`config.mk`:
```
export PLATFORM = ihp-sg13g2
export DESIGN_NAME = apb_req_arbiter_flat
export DESIGN_NICKNAME = d
export VERILOG_FILES = /design/src/rtl/apb_bridge_pkg.sv /design/src/rtl/apb_req_arbiter_if.sv /design/src/rtl/rr_arbiter.sv /design/src/rtl/apb_req_arbiter.sv /design/src/flat_wrapper.sv
export SDC_FILE = /design/constraint.sdc
export NUM_CORES = 1
export LEC_CHECK = 0
export ABC_AREA = 0
export BUFFER_PORTS_ARGS = -buffer_cell sg13g2_buf_2
export CORE_MARGIN = 20
export CORE_UTILIZATION = 35
export CTS_CLUSTER_DIAMETER = 150
export DETAILED_ROUTE_END_ITERATION = 8
export GPL_TIMING_DRIVEN = 0
export PLACE_DENSITY = 0.7
export SETUP_SLACK_MARGIN = 0.05
export SLEW_MARGIN = 20
export SYNTH_ARGS = -nofsm -noshare
export SYNTH_HDL_FRONTEND = slang
export SYNTH_HIERARCHICAL = 1
export SYNTH_SLANG_ARGS = --single-unit
```
`constraint.sdc`:
```
create_clock -name clk -period 1.35 [get_ports clk]
set_input_delay 0.135 -clock clk [delete_from_list [all_inputs] [get_ports clk]]
set_output_delay 0.135 -clock clk [all_outputs]
set_load 0.01 [all_outputs]
```
`src/rtl/apb_bridge_pkg.sv`:
```
// Shared definitions for the APB requester bridge: bus widths, FSM
// encoding and the round-robin pointer wrap helper.
package apb_bridge_pkg;

    localparam int APB_ADDR_W = 7;
    localparam int APB_DATA_W = 8;
    localparam int GID_W      = 3;   // requester index width, enough for 8 requesters

    typedef enum logic [1:0] {
        IDLE  = 2'd0,
        ISSUE = 2'd1,
        WAIT  = 2'd2,
        RESP  = 2'd3
    } state_t;

    // Index of the requester after id, wrapping at n.
    function automatic logic [GID_W-1:0] wrap_inc(input logic [GID_W-1:0] id, input int n);
        return (int'(id) == n - 1) ? '0 : id + GID_W'(1);
    endfunction

endpackage

```
`src/rtl/apb_req_arbiter_if.sv`:
```
// Requester-side and master-side signal bundle of the APB requester bridge.
// The slave modport is the bridge's view; the master modport is the view of
// whatever surrounds it (requesters plus apb_master).
interface apb_req_arbiter_if #(parameter int NUM_REQ = 4) ();
    import apb_bridge_pkg::*;

    // requester side
    logic [NUM_REQ-1:0]            req_valid;
    logic [NUM_REQ-1:0]            req_write;
    logic [NUM_REQ*APB_ADDR_W-1:0] req_addr;
    logic [NUM_REQ*APB_DATA_W-1:0] req_wdata;
    logic [NUM_REQ-1:0]            rsp_done;
    logic                          rsp_err;
    logic [APB_DATA_W-1:0]         rsp_rdata;
    logic                          busy;
    logic [GID_W-1:0]              grant_id;

    // apb_master side
    logic                          m_enable;
    logic                          m_write;
    logic                          m_read;
    logic                          m_data_send;
    logic [APB_ADDR_W-1:0]         m_addr;
    logic [APB_DATA_W-1:0]         m_wdata;
    logic                          m_ready;
    logic [APB_DATA_W-1:0]         m_rdata;

    modport slave (
        input  req_valid, req_write, req_addr, req_wdata, m_ready, m_rdata,
        output rsp_done, rsp_err, rsp_rdata, busy, grant_id,
               m_enable, m_write, m_read, m_data_send, m_addr, m_wdata
    );

    modport master (
        output req_valid, req_write, req_addr, req_wdata, m_ready, m_rdata,
        input  rsp_done, rsp_err, rsp_rdata, busy, grant_id,
               m_enable, m_write, m_read, m_data_send, m_addr, m_wdata
    );

endinterface

```
`src/rtl/rr_arbiter.sv`:
```
// Combinational round-robin pick: first set request at or after ptr,
// wrapping modulo NUM_REQ. Returns one-hot grant and its binary index.
module rr_arbiter
    import apb_bridge_pkg::*;
#(
    parameter int NUM_REQ = 4
) (
    input  logic [NUM_REQ-1:0] req,
    input  logic [GID_W-1:0]   ptr,
    output logic [NUM_REQ-1:0] grant,
    output logic [GID_W-1:0]   grant_id,
    output logic               any
);

    logic found;

    // Scan offsets 0..NUM_REQ-1 from ptr; the first hit wins.
    always_comb begin
        // NOTE: every output gets a default before the loop, so no path leaves a value held and no latch is inferred.
        grant    = '0;
        grant_id = '0;
        found    = 1'b0;
        for (int off = 0; off < NUM_REQ; off++) begin
            for (int j = 0; j < NUM_REQ; j++) begin
                if (!found && req[j] && (j == (int'(ptr) + off) % NUM_REQ)) begin
                    found    = 1'b1;
                    grant[j] = 1'b1;
                    grant_id = GID_W'(j);
                end
            end
        end
        any = |req;
    end

endmodule

```
`src/rtl/apb_req_arbiter.sv`:
```
// Shares the single apb_master command port between NUM_REQ requesters.
// One command is latched in IDLE, pulsed for one cycle in ISSUE, then the
// bridge sits in WAIT with all strobes low until m_ready or a timeout, and
// reports back to the granted requester in RESP. All outputs are registered.
module apb_req_arbiter
    import apb_bridge_pkg::*;
#(
    parameter int NUM_REQ = 4,
    parameter int TIMEOUT = 255,
    parameter int TO_W    = 8
) (
    input  logic             clk,
    input  logic             rst,
    apb_req_arbiter_if.slave bus
);

    // Registered output image, next-value computed combinationally.
    typedef struct packed {
        logic [NUM_REQ-1:0]    rsp_done;
        logic                  rsp_err;
        logic [APB_DATA_W-1:0] rsp_rdata;
        logic                  busy;
        logic                  m_enable;
        logic                  m_write;
        logic                  m_read;
        logic                  m_data_send;
        logic [APB_ADDR_W-1:0] m_addr;
        logic [APB_DATA_W-1:0] m_wdata;
    } out_t;

    state_t              state_q, state_d;
    out_t                out_q, out_d;
    logic [GID_W-1:0]    ptr_q, ptr_d;
    logic [GID_W-1:0]    grant_id_q, grant_id_d;
    logic [NUM_REQ-1:0]  grant_oh_q, grant_oh_d;
    logic [TO_W-1:0]     cnt_q, cnt_d;
    logic                lat_write_q, lat_write_d;

    logic [NUM_REQ-1:0]    arb_grant;
    logic [GID_W-1:0]      arb_id;
    logic                  arb_any;
    logic                  sel_write;
    logic [APB_ADDR_W-1:0] sel_addr;
    logic [APB_DATA_W-1:0] sel_wdata;

    rr_arbiter #(.NUM_REQ(NUM_REQ)) u_arb (
        .req      (bus.req_valid),
        .ptr      (ptr_q),
        .grant    (arb_grant),
        .grant_id (arb_id),
        .any      (arb_any)
    );

    // Mux the winning requester's command fields out of the packed buses.
    always_comb begin
        sel_write = 1'b0;
        sel_addr  = '0;
        sel_wdata = '0;
        for (int i = 0; i < NUM_REQ; i++) begin
            if (arb_grant[i]) begin
                sel_write = bus.req_write[i];
                sel_addr  = bus.req_addr[i*APB_ADDR_W +: APB_ADDR_W];
                sel_wdata = bus.req_wdata[i*APB_DATA_W +: APB_DATA_W];
            end
        end
    end

    // Next state and next registered outputs; strobes and rsp_done default low.
    always_comb begin
        state_d     = state_q;
        ptr_d       = ptr_q;
        cnt_d       = cnt_q;
        grant_id_d  = grant_id_q;
        grant_oh_d  = grant_oh_q;
        lat_write_d = lat_write_q;
        out_d             = out_q;
        out_d.rsp_done    = '0;
        out_d.m_enable    = 1'b0;
        out_d.m_write     = 1'b0;
        out_d.m_read      = 1'b0;
        out_d.m_data_send = 1'b0;

        case (state_q)
            IDLE: begin
                if (arb_any) begin
                    state_d           = ISSUE;
                    grant_id_d        = arb_id;
                    grant_oh_d        = arb_grant;
                    lat_write_d       = sel_write;
                    out_d.m_enable    = 1'b1;
                    out_d.m_write     = sel_write;
                    out_d.m_read      = !sel_write;
                    out_d.m_data_send = sel_write;
                    out_d.m_addr      = sel_addr;
                    out_d.m_wdata     = sel_write ? sel_wdata : '0;
                end
            end
            ISSUE: begin
                // m_ready here belongs to no command of ours and is ignored.
                cnt_d   = '0;
                state_d = WAIT;
            end
            WAIT: begin
                if (bus.m_ready) begin
                    out_d.rsp_rdata = lat_write_q ? '0 : bus.m_rdata;
                    out_d.rsp_err   = 1'b0;
                    out_d.rsp_done  = grant_oh_q;
                    state_d         = RESP;
                end else if (cnt_q == TO_W'(TIMEOUT - 1)) begin
                    out_d.rsp_rdata = '0;
                    out_d.rsp_err   = 1'b1;
                    out_d.rsp_done  = grant_oh_q;
                    state_d         = RESP;
                end else begin
                    cnt_d = cnt_q + TO_W'(1);
                end
            end
            RESP: begin
                ptr_d   = wrap_inc(grant_id_q, NUM_REQ);
                state_d = IDLE;
            end
            default: state_d = IDLE;
        endcase

        out_d.busy = (state_d != IDLE);
    end

    // State and output registers; reset drops any transaction in flight.
    always_ff @(posedge clk or posedge rst) begin
        if (rst) begin
            state_q     <= IDLE;
            out_q       <= '0;
            ptr_q       <= '0;
            grant_id_q  <= '0;
            grant_oh_q  <= '0;
            cnt_q       <= '0;
            lat_write_q <= 1'b0;
        end else begin
            // NOTE: sequential state uses non-blocking assignments so every register samples pre-edge values.
            state_q     <= state_d;
            out_q       <= out_d;
            ptr_q       <= ptr_d;
            grant_id_q  <= grant_id_d;
            grant_oh_q  <= grant_oh_d;
            cnt_q       <= cnt_d;
            lat_write_q <= lat_write_d;
        end
    end

    assign bus.rsp_done    = out_q.rsp_done;
    assign bus.rsp_err     = out_q.rsp_err;
    assign bus.rsp_rdata   = out_q.rsp_rdata;
    assign bus.busy        = out_q.busy;
    assign bus.grant_id    = grant_id_q;
    assign bus.m_enable    = out_q.m_enable;
    assign bus.m_write     = out_q.m_write;
    assign bus.m_read      = out_q.m_read;
    assign bus.m_data_send = out_q.m_data_send;
    assign bus.m_addr      = out_q.m_addr;
    assign bus.m_wdata     = out_q.m_wdata;

endmodule

```
`src/flat_wrapper.sv`:
```
// flat-port wrapper written by rule: the top's interface ports become plain ports
module apb_req_arbiter_flat import apb_bridge_pkg::*;
#(
    parameter int NUM_REQ = 4,
    parameter int TIMEOUT = 255,
    parameter int TO_W    = 8
)
  (clk, rst, bus_req_valid, bus_req_write, bus_req_addr, bus_req_wdata, bus_m_ready, bus_m_rdata, bus_rsp_done, bus_rsp_err, bus_rsp_rdata, bus_busy, bus_grant_id, bus_m_enable, bus_m_write, bus_m_read, bus_m_data_send, bus_m_addr, bus_m_wdata);
  apb_req_arbiter_if #(.NUM_REQ(NUM_REQ)) bus_i ();
  input  logic clk;
  input  logic rst;
  input wire logic [$bits(bus_i.req_valid)-1:0] bus_req_valid;
  input wire logic [$bits(bus_i.req_write)-1:0] bus_req_write;
  input wire logic [$bits(bus_i.req_addr)-1:0] bus_req_addr;
  input wire logic [$bits(bus_i.req_wdata)-1:0] bus_req_wdata;
  input wire logic [$bits(bus_i.m_ready)-1:0] bus_m_ready;
  input wire logic [$bits(bus_i.m_rdata)-1:0] bus_m_rdata;
  output wire logic [$bits(bus_i.rsp_done)-1:0] bus_rsp_done;
  output wire logic [$bits(bus_i.rsp_err)-1:0] bus_rsp_err;
  output wire logic [$bits(bus_i.rsp_rdata)-1:0] bus_rsp_rdata;
  output wire logic [$bits(bus_i.busy)-1:0] bus_busy;
  output wire logic [$bits(bus_i.grant_id)-1:0] bus_grant_id;
  output wire logic [$bits(bus_i.m_enable)-1:0] bus_m_enable;
  output wire logic [$bits(bus_i.m_write)-1:0] bus_m_write;
  output wire logic [$bits(bus_i.m_read)-1:0] bus_m_read;
  output wire logic [$bits(bus_i.m_data_send)-1:0] bus_m_data_send;
  output wire logic [$bits(bus_i.m_addr)-1:0] bus_m_addr;
  output wire logic [$bits(bus_i.m_wdata)-1:0] bus_m_wdata;
  assign bus_i.req_valid = bus_req_valid;
  assign bus_i.req_write = bus_req_write;
  assign bus_i.req_addr = bus_req_addr;
  assign bus_i.req_wdata = bus_req_wdata;
  assign bus_i.m_ready = bus_m_ready;
  assign bus_i.m_rdata = bus_m_rdata;
  assign bus_rsp_done = bus_i.rsp_done;
  assign bus_rsp_err = bus_i.rsp_err;
  assign bus_rsp_rdata = bus_i.rsp_rdata;
  assign bus_busy = bus_i.busy;
  assign bus_grant_id = bus_i.grant_id;
  assign bus_m_enable = bus_i.m_enable;
  assign bus_m_write = bus_i.m_write;
  assign bus_m_read = bus_i.m_read;
  assign bus_m_data_send = bus_i.m_data_send;
  assign bus_m_addr = bus_i.m_addr;
  assign bus_m_wdata = bus_i.m_wdata;
  apb_req_arbiter #(.NUM_REQ(NUM_REQ), .TIMEOUT(TIMEOUT), .TO_W(TO_W)) u_core (.clk(clk), .rst(rst), .bus(bus_i));
endmodule
```
**Yosys cells after proc, flatten, opt, wreduce, memory -nomap -nowiden**

Cells that the tools add are included.

- Add/sub/neg operators: 5
- Equality and inequality tests: 19
- Muxes and demuxes: 72
- Bitwise gates (word level): 3
- Reduce and logical (&&, ||, !) cells: 62

Operators by type and width:

| kind | number |
|---|---|
| $logic_not A32 Y1 | 4 |
| $mux W8 | 8 |
| $mux W3 | 14 |
| $mux W13 | 3 |
| $mux W19 | 2 |
| $mux W1 | 35 |
| $logic_and A1 B1 Y1 | 31 |
| $mux W7 | 4 |
| $eq A3 B3 Y1 const A | 6 |
| $logic_not A1 Y1 | 16 |
| $pmux W8 S2 | 1 |
| $eq A2 B3 Y1 const A | 3 |
| $add A8 B1 Y8 const B | 1 |
| $eq A8 B8 Y1 const B | 1 |
| $mux W2 | 4 |
| $pmux W2 S4 | 1 |
| $reduce_bool A2 Y1 | 3 |
| $reduce_or A2 Y1 | 3 |
| $add A2 B1 Y2 const B | 2 |
| $add A2 B2 Y2 const B | 2 |
| $eq A2 B2 Y1 const A | 2 |
| $eq A2 B2 Y1 const B | 2 |
| $ne A2 B2 Y1 const B | 2 |
| $reduce_and A2 Y1 | 2 |
| other kinds (7) | 9 |

- Register bits: 53
- Logic and storage cells: 177

**Longest topological paths before layout**

Gate-level depths: netlist of the first run.

- Depth after elaboration: 67
- Gate-level depth with buffers: 10

**Cells and area by module**

Netlist of the first run, hierarchy kept.

Modules (own cells, without submodules):

| module | instances | cells an instance | area each (µm²) |
|---|---|---|---|
| apb_req_arbiter | 1 | 288 | 4,796.7 |
| rr_arbiter | 1 | 38 | 364.7 |

**Worst setup path before layout of the first run**

OpenSTA, ideal clock, no wires.

- Path type: register -> register
- Start: reg u_core.ptr_q[1]
- End: reg u_core.out_q (netlist bit u_core/bus.m_addr[6])
- Setup time: 127 ps
- Data arrival time: 1,121 ps
- Path slack: 102 ps
- Stages on the path, launching flop included: 9
- Buffers on the path: 2
- Cell sequence: dfrbpq_1 -> nand2_1 -> nand2_1 -> a221oi_1 -> buf_2 -> buf_1 -> a221oi_1 -> or3_1 -> a22oi_1

- Elaborated cells on any way between the ends: 105
- Those cells by class: add/sub: 3; eq/ne: 12; mux: 34; bitwise: 3; reduce/logical: 53

RTL lines:

| element | line | RTL |
|---|---|---|
| from (decl) | apb_req_arbiter.sv:33 | `logic [GID_W-1:0] ptr_q, ptr_d;` |
| from (signal assigned) | apb_req_arbiter.sv:142 | `ptr_q <= ptr_d;` |
| $logic_not A32 Y1 | rr_arbiter.sv:25 | `if (!found && req[j] && (j == (int'(ptr) + off) % NUM_REQ)) begin` |
| $logic_and A1 B1 Y1 | rr_arbiter.sv:25 |  |
| $mux W1 | rr_arbiter.sv:25 |  |
| $logic_not A1 Y1 | rr_arbiter.sv:25 |  |
| $logic_and A1 B1 Y1 (2 in a row) | rr_arbiter.sv:25 |  |
| $mux W1 | rr_arbiter.sv:25 |  |
| $logic_not A1 Y1 | rr_arbiter.sv:25 |  |
| $logic_and A1 B1 Y1 (2 in a row) | rr_arbiter.sv:25 |  |
| (+37 left out) | n/a |  |
| $logic_not A1 Y1 | rr_arbiter.sv:25 |  |
| $logic_and A1 B1 Y1 (2 in a row) | rr_arbiter.sv:25 |  |
| $mux W1 | rr_arbiter.sv:25 |  |
| $logic_not A1 Y1 | rr_arbiter.sv:25 |  |
| $logic_and A1 B1 Y1 (2 in a row) | rr_arbiter.sv:25 |  |
| $mux W1 * | rr_arbiter.sv:25 |  |
| net u_core.arb_grant[1] | apb_req_arbiter.sv:39 | `logic [NUM_REQ-1:0] arb_grant;` |
| $mux W7 * (3 in a row) | apb_req_arbiter.sv:60 | `if (arb_grant[i]) begin` |
| to (signal assigned) | apb_req_arbiter.sv:141 | `out_q <= out_d;` |
| to (decl) | apb_req_arbiter.sv:32 | `out_t out_q, out_d;` |

Mark *: on every way through the listed nets, which the timed path passes. The rest lies on a longest branch.
A chain may end at the register's enable or synchronous reset.

**Worst setup path in the final report of the first run**

- Start: reg u_core.ptr_q[1]
- End: reg u_core.out_q (netlist bit u_core/bus.m_wdata[6])

- Word-level cells in the longest chain between the ends: 65
- Elaborated cells on any way between the ends: 110
- Those cells by class: add/sub: 3; eq/ne: 12; mux: 39; bitwise: 3; reduce/logical: 53

RTL lines:

| element | line | RTL |
|---|---|---|
| $logic_not A32 Y1 | rr_arbiter.sv:25 |  |
| $logic_and A1 B1 Y1 | rr_arbiter.sv:25 |  |
| $mux W1 | rr_arbiter.sv:25 |  |
| $logic_not A1 Y1 | rr_arbiter.sv:25 |  |
| $logic_and A1 B1 Y1 (2 in a row) | rr_arbiter.sv:25 |  |
| $mux W1 | rr_arbiter.sv:25 |  |
| $logic_not A1 Y1 | rr_arbiter.sv:25 |  |
| $logic_and A1 B1 Y1 (2 in a row) | rr_arbiter.sv:25 |  |
| (+46 left out) | n/a |  |
| $logic_and A1 B1 Y1 (2 in a row) | rr_arbiter.sv:25 |  |
| $mux W1 | rr_arbiter.sv:25 |  |
| $logic_not A1 Y1 | rr_arbiter.sv:25 |  |
| $logic_and A1 B1 Y1 (2 in a row) | rr_arbiter.sv:25 |  |
| $mux W1 * | rr_arbiter.sv:25 |  |
| net u_core.arb_grant[3] | apb_req_arbiter.sv:39 |  |
| $mux W8 or $mux W1 (tied branches) | apb_req_arbiter.sv:60 |  |
| $mux W8 * | apb_req_arbiter.sv:95 | `out_d.m_wdata = sel_write ? sel_wdata : '0;` |

Marks and branches as above.

==> flow_summary.json, run 1 <==
{
  "status": "finished, violations left",
  "violations": "setup timing",
  "place.gp.congestion": 0.606,
  "drive_gt1_share_pct": 33.7,
  "grt_remaining_overflow": 0,
  "min_period_over_period_pct": 104,
  "grt_max_degree": 9,
  "grt_pass1_wl_mm": 20.4,
  "powerDensity_nw_per_um2": 866,
  "num_rows": 31,
  "yosys_warnings": 5,
  "skew_ps": 5.61,
  "p_leak_nw": 487,
  "antenna_found_initial": 0,
  "route.metal3.wl_mm": 6.27,
  "tightest_slew_ps": 248,
  "grt_use_metal2_pct": 16.9,
  "worst-r2r-cell-count": 11,
  "hold_class": "input port to flop",
  "hold-worst-slack_ps": 98.9,
  "cts_max_level": 3,
  "portBuffers": 114,
  "n_antenna_cell": 0,
  "slew_viol_final": 0,
  "maxCapViolCount": 0,
  "p_seq_share_pct": 50.2,
  "drc": 0,
  "postSynthAreaPerCell_um2": 15.8,
  "die_h_um": 161,
  "pwr-share-comb_pct": 40.0,
  "intPower_w": 0.00435,
  "wire_per_inst_um": 27.4,
  "switchingPower_w": 0.00170,
  "num_vias": 2881,
  "die_w_um": 161,
  "wl_metal2_mm": 6.84,
  "power.clock.fraction_pct": 9.8,
  "numCtsBuffers": 9,
  "startpoint_type": "flop",
  "grt_setup_unrepaired": "yes",
  "drv_fanout": 0,
  "cts_hold_buf": 0,
  "grt_use_metal4_pct": 0.545,
  "path_max_fanout": 8,
  "clk_latency_ps": 230,
  "dieArea_um2": 25800,
  "synth_nets": 400,
  "fmax_ghz": 0.712,
  "fin_total_pwr_w": 0.00605,
  "setup_slack_ps": -53.8,
  "holdPathStages": 2,
  "crit_arrival_ps": 1500,
  "use_metal3_pct": 11.6,
  "layout_min_cycle_time_ps": 1400,
  "vias_per_cell": 5.75,
  "cts_tree": "done",
  "drt_iter0_markers": 169,
  "root_buffer": "buf_4",
  "initial_utilization_pct": 36.1,
  "clkSinkCount": 52,
  "end_kind": "flop",
  "grtUsageTotal_pct": 7.09,
  "required_ps": 1450,
  "core_um2": 14100,
  "nNetsFinal": 578,
  "ioPinCount": 115,
  "crit_type": "flop to flop",
  "setup_violations": 11,
  "clkTransAtPathRegs_ps": 50,
  "totalWireLength_mm": 13.7,
  "taps": 0,
  "dp_hpwl_mm": 10.9,
  "grt_pass1_vias": 2938,
  "synthCells": 321,
  "top_usage_layer": "Metal2",
  "area_growth_pct": 37.5,
  "clockBufferDepth": 2,
  "max-slew-margin-rel_pct": 90.1,
  "metal4_length_um": 619,
  "peakVddDrop_v": 0.0110,
  "syn_area_um2": 5080,
  "postRouteAntennaNets": 0,
  "firstDrtPassIters": 4,
  "finalHoldViolCount": 0,
  "p_sw_share_pct": 28.1
}
-- final timing paths --
| path | startpoint | end | slack [ps] |
|---|---|---|---|
| hold reg to reg | u_core/grant_oh_q[1] | u_core/bus.rsp_done[1] | 280 |
| hold / removal | bus_m_ready | u_core/bus.rsp_err | 100 |
| setup reg to reg | u_core/ptr_q[1] | u_core/bus.m_wdata[6] | -50 |
| max in group asynchronous | rst | u_core/bus.rsp_rdata[3] | 530 |
| min in group asynchronous | rst | u_core/state_q[0] | 240 |
| setup / recovery | u_core/ptr_q[1] | u_core/bus.m_wdata[6] | -50 |
-- state kept, by name (all words and copies together) (netlist names) --
name	flops
u_core/bus.busy	1
u_core/bus.grant_id	3
u_core/bus.m_addr	7
u_core/bus.m_data_send	1
u_core/bus.m_enable	1
u_core/bus.m_read	1
u_core/bus.m_wdata	8
u_core/bus.rsp_done	4
u_core/bus.rsp_err	1
u_core/bus.rsp_rdata	8
u_core/cnt_q	8
u_core/grant_oh_q	4
u_core/lat_write_q	1
u_core/ptr_q	2
u_core/state_q	2
-- area by class of cell --
cell class / instances / area (um^2)
Buffer: 19 / 254
Clock buffer: 9 / 131
Clock inverter: 4 / 21.8
Fill cell: 836 / 7070
Inverter: 41 / 230
Multi-Input combinational cell: 208 / 2130
Sequential cell: 52 / 2550
Tie cell: 1 / 7.26
Timing Repair Buffer: 167 / 1660
-- layout by cell type (no fill, tap or decap), types with 2 or more instances in the layout --
cell,n
mux2_1,7
nor2_1,16
buf_1,43
or3_1,7
nand2_1,20
nor4_1,2
a22oi_1,15
a21o_1,8
nor2b_1,11
dfrbpq_2,2
a221oi_1,9
a21oi_1,33
nand2b_1,4
and2_1,11
buf_8,9
buf_2,125
inv_1,43
nor3_1,2
nand3_1,5
xnor2_1,5
buf_16,4
buf_4,14
o21ai_1,32
nand2_2,4
a21oi_2,3
nand3b_1,5
dfrbpq_1,50
-- power groups by stage --
stage | clock network [W] | logic [W] | registers [W]
2_1_floorplan | 0 | 0.00117 | 0.00309
5_1_grt | 0.000664 | 0.00265 | 0.00308
3_5_place_dp | 0 | 0.00204 | 0.00305
3_3_place_gp | 0 | 0.00189 | 0.00305
6_report | 0.000591 | 0.00242 | 0.00304
4_1_cts | 0.000616 | 0.00233 | 0.00304
-- per-stage QoR --
| step | area, um^2 | cells | TNS (ps) | setup slack [ps] | util [%] |
|---|---|---|---|---|---|
| final | 6990 | 501 | -353 | -53.8 | 49.7 |
| after global routing | 6990 | 501 | -1270 | -124 | 49.7 |
| after global placement | 6120 | 435 | -17960 | -326 | 43.5 |
| after floorplan | 5080 | 321 | 0 | 97.0 | - |
| after detailed placement | 6290 | 459 | -6460 | -473 | 44.7 |
| after CTS | 6840 | 492 | -78.8 | -14.8 | 48.6 |
-- timing repair --
item / 4_1_cts / 5_1_grt
resized for setup: 42 / 11
setup buffers: 21 / 12
pin swaps: 16 / 22
setup endpoints to repair: 29 / 26
-- worst max-delay path, cell delays in order, from the launching register on --
cell and delay, ps:
dfrbpq_2 220, buf_16 90, buf_16 70, nand2b_2 120, a21oi_2 80, nor2_1 50, buf_2 100, o21ai_1 130
nand3_1 110, buf_2 130, buf_8 90, o21ai_1 90
-- routing by layer --
layer	vias to the layer above	part of all wire (%)
Metal5	-	0.015
Metal4	2	4.5
Metal3	89	46
Metal2	1294	50
Metal1	1496	-
Power figures use the tool's default switching activity.
==> run 2: changes to the inputs <==
--- a/config.mk
+++ b/config.mk
@@ -7,13 +7,11 @@
 export LEC_CHECK = 0
 export ABC_AREA = 0
 export BUFFER_PORTS_ARGS = -buffer_cell sg13g2_buf_2
-export CORE_MARGIN = 20
 export CORE_UTILIZATION = 35
 export CTS_CLUSTER_DIAMETER = 150
 export DETAILED_ROUTE_END_ITERATION = 8
 export GPL_TIMING_DRIVEN = 0
 export PLACE_DENSITY = 0.7
-export SETUP_SLACK_MARGIN = 0.05
 export SLEW_MARGIN = 20
 export SYNTH_ARGS = -nofsm -noshare
 export SYNTH_HDL_FRONTEND = slang
==> run 2 against run 1 <==
Against the previous run:
- the flow still finishes with violations (setup timing)
- sequential power hardly changed
- combinational power shrank 6%
- clock skew increased by 4.5 ps
- utilization is 1.0 points lower
- clock-buffer cell count unchanged
- final area down 2.1%
- via count is 1.9% lower
- sequential cell count unchanged
- highest routed layer is now Metal4
- register-to-register slack better by 50 ps
==> flow_summary.json, run 2 (synthesis gave the netlist of run 1 again) <==
{
  "ioPinCount": 115,
  "crit_type": "flop to flop",
  "slew_viol_final": 0,
  "cpPeakStageDelay_ps": 220,
  "crit_chain": "buf_1, nor2b_1, o21ai_1, a21oi_1, buf_2, nor2b_1, o21ai_1, nand3_1, buf_2, buf_8, o21ai_1",
  "grtUsageTotal_pct": 7.37,
  "drive_gt1_share_pct": 33.7,
  "cts_max_level": 3,
  "peakVddDrop_v": 0.0101,
  "finalCoreUtilization_pct": 48.6,
  "maxCapViolCount": 0,
  "fmax_ghz": 0.739,
  "crit_arrival_ps": 1470,
  "wl_metal2_mm": 6.83,
  "r2r-end": "u_core/bus.m_wdata[7]",
  "grt_pass1_wl_mm": 20.1,
  "totalWireLength_mm": 13.1,
  "dieArea_um2": 24200,
  "route.metal3.wl_mm": 5.94,
  "metal4_length_um": 286,
  "setup_slack_ps": -2.87,
  "n_antenna_cell": 0,
  "r2r_start": "u_core/ptr_q[1]",
  "dp_hpwl_mm": 10.4,
  "place.gp.congestion": 0.583,
  "drc": 0,
  "grt_max_degree": 9,
  "postRouteAntennaNets": 0,
  "place_ws_ps": -475,
  "cp_num_buf_inv": 4,
  "portBuffers": 114,
  "root_buffer": "buf_4",
  "drt_iter0_markers": 124,
  "wire_per_inst_um": 26.3,
  "cts_tree": "done",
  "grt_remaining_overflow": 0,
  "worst-r2r-cell-count": 11,
  "cp_common_cell": "o21ai_1",
  "grt_pass1_vias": 2983,
  "firstDrtPassIters": 4,
  "holdPathStages": 2,
  "violations": "setup timing",
  "taps": 0,
  "finalHoldViolCount": 0,
  "nNetsFinal": 573,
  "cts_hold_buf": 0,
  "tightest_slew_ps": 253,
  "clkTransAtPathRegs_ps": 50,
  "die_w_um": 156,
  "clockBufferDepth": 2,
  "vias_per_cell": 5.70,
  "startpoint_type": "flop",
  "holdPathEnd": "u_core/bus.rsp_err",
  "p_leak_nw": 493,
  "skew_ps": 10.1,
  "setup_violations": 2,
  "status": "finished, violations left",
  "num_rows": 31,
  "crit_cells": 11,
  "end_kind": "flop",
  "clkSinkCount": 52,
  "cp_slowest_cell": "dfrbpq_2",
  "path_delay_family": "buffers and inverters",
  "fin_total_pwr_w": 0.00590,
  "clk_latency_ps": 240,
  "initial_utilization_pct": 36.1,
  "min_from": "bus_m_ready",
  "mostFrequentLayoutCells": "buf_2, dfrbpq_1, inv_1",
  "core_um2": 14100,
  "max-slew-margin-rel_pct": 89.9,
  "area_growth_pct": 34.6,
  "grt_setup_unrepaired": "yes",
  "reg2reg_slack_ps": -3,
  "path_max_fanout": 8,
  "hold_class": "input port to flop",
  "min_period_over_period_pct": 100,
  "required_ps": 1460,
  "antenna_found_initial": 0,
  "num_vias": 2825,
  "numCtsBuffers": 9,
  "drv_fanout": 0,
  "die_h_um": 156,
  "final_common_cell": "buf_2",
  "layout_min_cycle_time_ps": 1350,
  "powerDensity_nw_per_um2": 863
}
-- run 2: changes by cell type in the layout (fill, tap and decap cells not counted) --
cell and delta:
buf_8 -3, buf_4 +1, buf_1 -2, buf_2 +1
nand2b_2 +1, nand2b_1 -1, buf_16 -2
-- run 2: repair_timing --
action	4_1_cts	5_1_grt
setup buffers	10	15
endpoints found under the setup margin	26	30
gates resized for setup	25	19
pin swaps	9	19
gates cloned	0	0
-- run 2: metrics by stage --
stage               std cells  instance area, um^2  setup TNS, ps  hold WS [ps]
floorplan                 321                 5080              0           207
global placement          435                 6120         -17820           265
detailed placement        459                 6290          -6250           265
CTS                       481                 6580              0          84.9
global route              496                 6840           -756          85.5
finish                    496                 6840          -3.14          99.0
-- run 2: per-layer routing --
layer / track usage (%) / part of all wire, % / up-vias
Metal3: 12.0 / 46 / 50
Metal2: 17.8 / 52 / 1283
Metal4: 0.322 / 2.2 / 0
Metal1: - / - / 1492
Metal5: 0 / 0 / -
-- run 2: worst max-delay path by stage --
stage	startpoint	to
2_1_floorplan	rst	u_core/bus.busy
3_3_place_gp	rst	u_core/bus.grant_id[1]
3_5_place_dp	u_core/ptr_q[1]	u_core/bus.m_wdata[6]
4_1_cts	u_core/ptr_q[1]	u_core/bus.m_wdata[6]
5_1_grt	u_core/ptr_q[1]	u_core/bus.m_wdata[2]
6_report	u_core/ptr_q[1]	u_core/bus.m_wdata[7]
-- run 2: report_power, final --
part | total, W | internal [W] | switching [W]
Sequential | 0.00303 | 0.00283 | 0.000202
Combinational | 0.00227 | 0.00115 | 0.00112
Clock | 0.000598 | 0.000255 | 0.000342
Total | 0.00590 | 0.00423 | 0.00167
-- run 2: worst reg2reg max path: stages, from the launching register on --
cell,delay [ps]
dfrbpq_2,220
buf_1,100
nor2b_1,40
o21ai_1,90
a21oi_1,70
buf_2,110
nor2b_1,80
o21ai_1,120
nand3_1,110
buf_2,110
buf_8,90
o21ai_1,80
-- run 2: layout make-up --
| cell class | count | area, um^2 |
|---|---|---|
| Inverter | 41 | 230 |
| Tie cell | 1 | 7.26 |
| Clock buffer | 9 | 131 |
| Fill cell | 840 | 7220 |
| Clock inverter | 4 | 21.8 |
| Multi-Input combinational cell | 208 | 2140 |
| Timing Repair Buffer | 163 | 1570 |
| Sequential cell | 52 | 2550 |
| Buffer | 18 | 187 |
==> run 3: changes to the inputs <==
--- a/config.mk
+++ b/config.mk
@@ -11,7 +11,7 @@
 export CTS_CLUSTER_DIAMETER = 150
 export DETAILED_ROUTE_END_ITERATION = 8
 export GPL_TIMING_DRIVEN = 0
-export PLACE_DENSITY = 0.7
+export PLACE_DENSITY = 0.67
 export SLEW_MARGIN = 20
 export SYNTH_ARGS = -nofsm -noshare
 export SYNTH_HDL_FRONTEND = slang
==> constraint.sdc (replaced) <==
create_clock -name clk -period 1.51 [get_ports clk]
set_input_delay 0.151 -clock clk [delete_from_list [all_inputs] [get_ports clk]]
set_output_delay 0.151 -clock clk [all_outputs]
set_load 0.01 [all_outputs]
==> run 3 against run 2 <==
Against the previous run:
- the flow now finishes without violations
- first-iteration DRC count is 9.7% lower
- critical path depth stayed put
- total power is 13% lower
- cell count is 3.0% lower
- sequential share of layout area is 1.3 points higher
- die area stayed put
- maximum frequency is 5.3% lower
- clock skew is 1.8 ps lower
- via count is 0.21% lower
- combinational power is 16% lower
- register-to-register slack better by 80 ps
- wire length hardly changed
==> flow_summary.json, run 3 (synthesis gave the netlist of run 1 again) <==
{
  "status": "finished, final reports clean",
  "clk_latency_ps": 240,
  "portBuffers": 114,
  "setup_violations": 0,
  "dp_hpwl_mm": 10.5,
  "final_common_cell": "buf_2",
  "cpPeakStageDelay_ps": 230,
  "p_leak_nw": 497,
  "startpoint_type": "flop",
  "grt_max_degree": 9,
  "cts_hold_buf": 0,
  "crit_chain": "buf_16, buf_4, nand2b_2, a21oi_1, nor2_1, buf_2, buf_1, buf_4, a21oi_1, a22oi_1, o21ai_1",
  "clockBufferDepth": 2,
  "die_h_um": 156,
  "fin_cells": 481,
  "layout_min_cycle_time_ps": 1430,
  "skew_ps": 8.33,
  "required_ps": 1630,
  "clkSinkCount": 52,
  "grtUsageTotal_pct": 7.24,
  "dieArea_um2": 24200,
  "min_period_over_period_pct": 94.6,
  "reg2reg_slack_ps": 80,
  "peakVddDrop_v": 0.0129,
  "grt_remaining_overflow": 0,
  "drt_iter0_markers": 112,
  "grt_pass1_wl_mm": 19.5,
  "drc": 0,
  "max-slew-margin-rel_pct": 88.8,
  "drv_fanout": 0,
  "vias_per_cell": 5.86,
  "antenna_found_initial": 0,
  "root_buffer": "buf_4",
  "grt_pass1_vias": 2903,
  "numCtsBuffers": 9,
  "wire_per_inst_um": 27.1,
  "finalCoreUtilization_pct": 47.0,
  "firstDrtPassIters": 4,
  "crit_arrival_ps": 1540,
  "cts_tree": "done",
  "num_rows": 31,
  "tightest_slew_ps": 281,
  "grt_setup_unrepaired": "no",
  "place_inst": 459,
  "nNetsFinal": 558,
  "initial_utilization_pct": 36.1,
  "end_kind": "flop",
  "place_ws_ps": -341,
  "area_growth_pct": 30.0,
  "slew_viol_final": 0,
  "cts_max_level": 3,
  "fmax_ghz": 0.700,
  "cp_slowest_cell": "dfrbpq_2",
  "crit_type": "flop to flop",
  "taps": 0,
  "clkTransAtPathRegs_ps": 60,
  "setup_slack_ps": 81.5,
  "die_w_um": 156,
  "mostFrequentLayoutCells": "buf_2, dfrbpq_1, inv_1",
  "n_antenna_cell": 0,
  "core_um2": 14100,
  "ioPinCount": 115,
  "drive_gt1_share_pct": 32.0,
  "place.gp.congestion": 0.587,
  "totalWireLength_mm": 13.0,
  "num_vias": 2819,
  "powerDensity_nw_per_um2": 780,
  "maxCapViolCount": 0,
  "path_max_fanout": 8,
  "postRouteAntennaNets": 0,
  "hold_class": "input port to flop",
  "finalHoldViolCount": 0
}
[run 3: cell types whose count changed in the layout (fill, tap and decap cells not counted), sizes merged]
cell	before	now
buf	190	175
[run 3: final timing paths]
kind                                           start                      to  depth (start not counted)
worst max-delay path                 u_core/ptr_q[1]   u_core/bus.m_wdata[0]                         11
worst min-delay path                     bus_m_ready      u_core/bus.rsp_err                          2
worst max register to register       u_core/ptr_q[1]   u_core/bus.m_wdata[0]                         11
worst min register to register  u_core/grant_oh_q[3]  u_core/bus.rsp_done[3]                          2
max in group asynchronous                        rst     u_core/bus.m_enable                          4
min in group asynchronous                        rst       u_core/state_q[0]                          3
[run 3: repair_timing]
| action | in CTS | in global routing |
|---|---|---|
| setup buffers | 6 | 3 |
| gates resized for setup | 14 | 11 |
| setup endpoints to repair | 19 | 19 |
| pin swaps | 1 | 5 |
[run 3: layout make-up]
cell class,count,area (um^2)
Buffer,19,201
Clock buffer,9,131
Clock inverter,4,21.8
Fill cell,874,7460
Inverter,41,229
Multi-Input combinational cell,208,2110
Sequential cell,52,2550
Tie cell,1,7.26
Timing Repair Buffer,147,1350
[run 3: critical path: cells and delay by family (launching register included)]
family | cells | cell delay (ps)
flip-flops | 1 | 230
buffers and inverters | 5 | 610
AO/OA/AOI/OAI | 4 | 300
AND/OR/NAND/NOR | 2 | 170
[run 3: per-stage QoR]
step / hold WS (ps) / instance area [um^2] / TNS, ps / power [W]
global route: 106 / 6610 / 0 / 0.00545
CTS: 102 / 6530 / 0 / 0.00513
detailed placement: 273 / 6290 / -3380 / 0.00455
finish: 111 / 6610 / 0 / 0.00516
floorplan: 223 / 5080 / 0 / 0.00381
global placement: 268 / 6120 / -9110 / 0.00442
[run 3: report_power, final]
part / total (W) / internal [W] / switching, W
Combinational: 0.00191 / 0.000932 / 0.000974
Clock: 0.000537 / 0.000228 / 0.000309
Sequential: 0.00271 / 0.00253 / 0.000184
[run 3: per-layer routing]
metal / global-route usage, % / share of wire [%] / up-vias / wire [um]
Metal1: - / - / 1454 / -
Metal2: 17.5 / 50 / 1288 / 6480
Metal3: 12.0 / 47 / 77 / 6120
Metal4: 0.0946 / 3.4 / 0 / 445
Metal5: 0 / 0 / - / 0
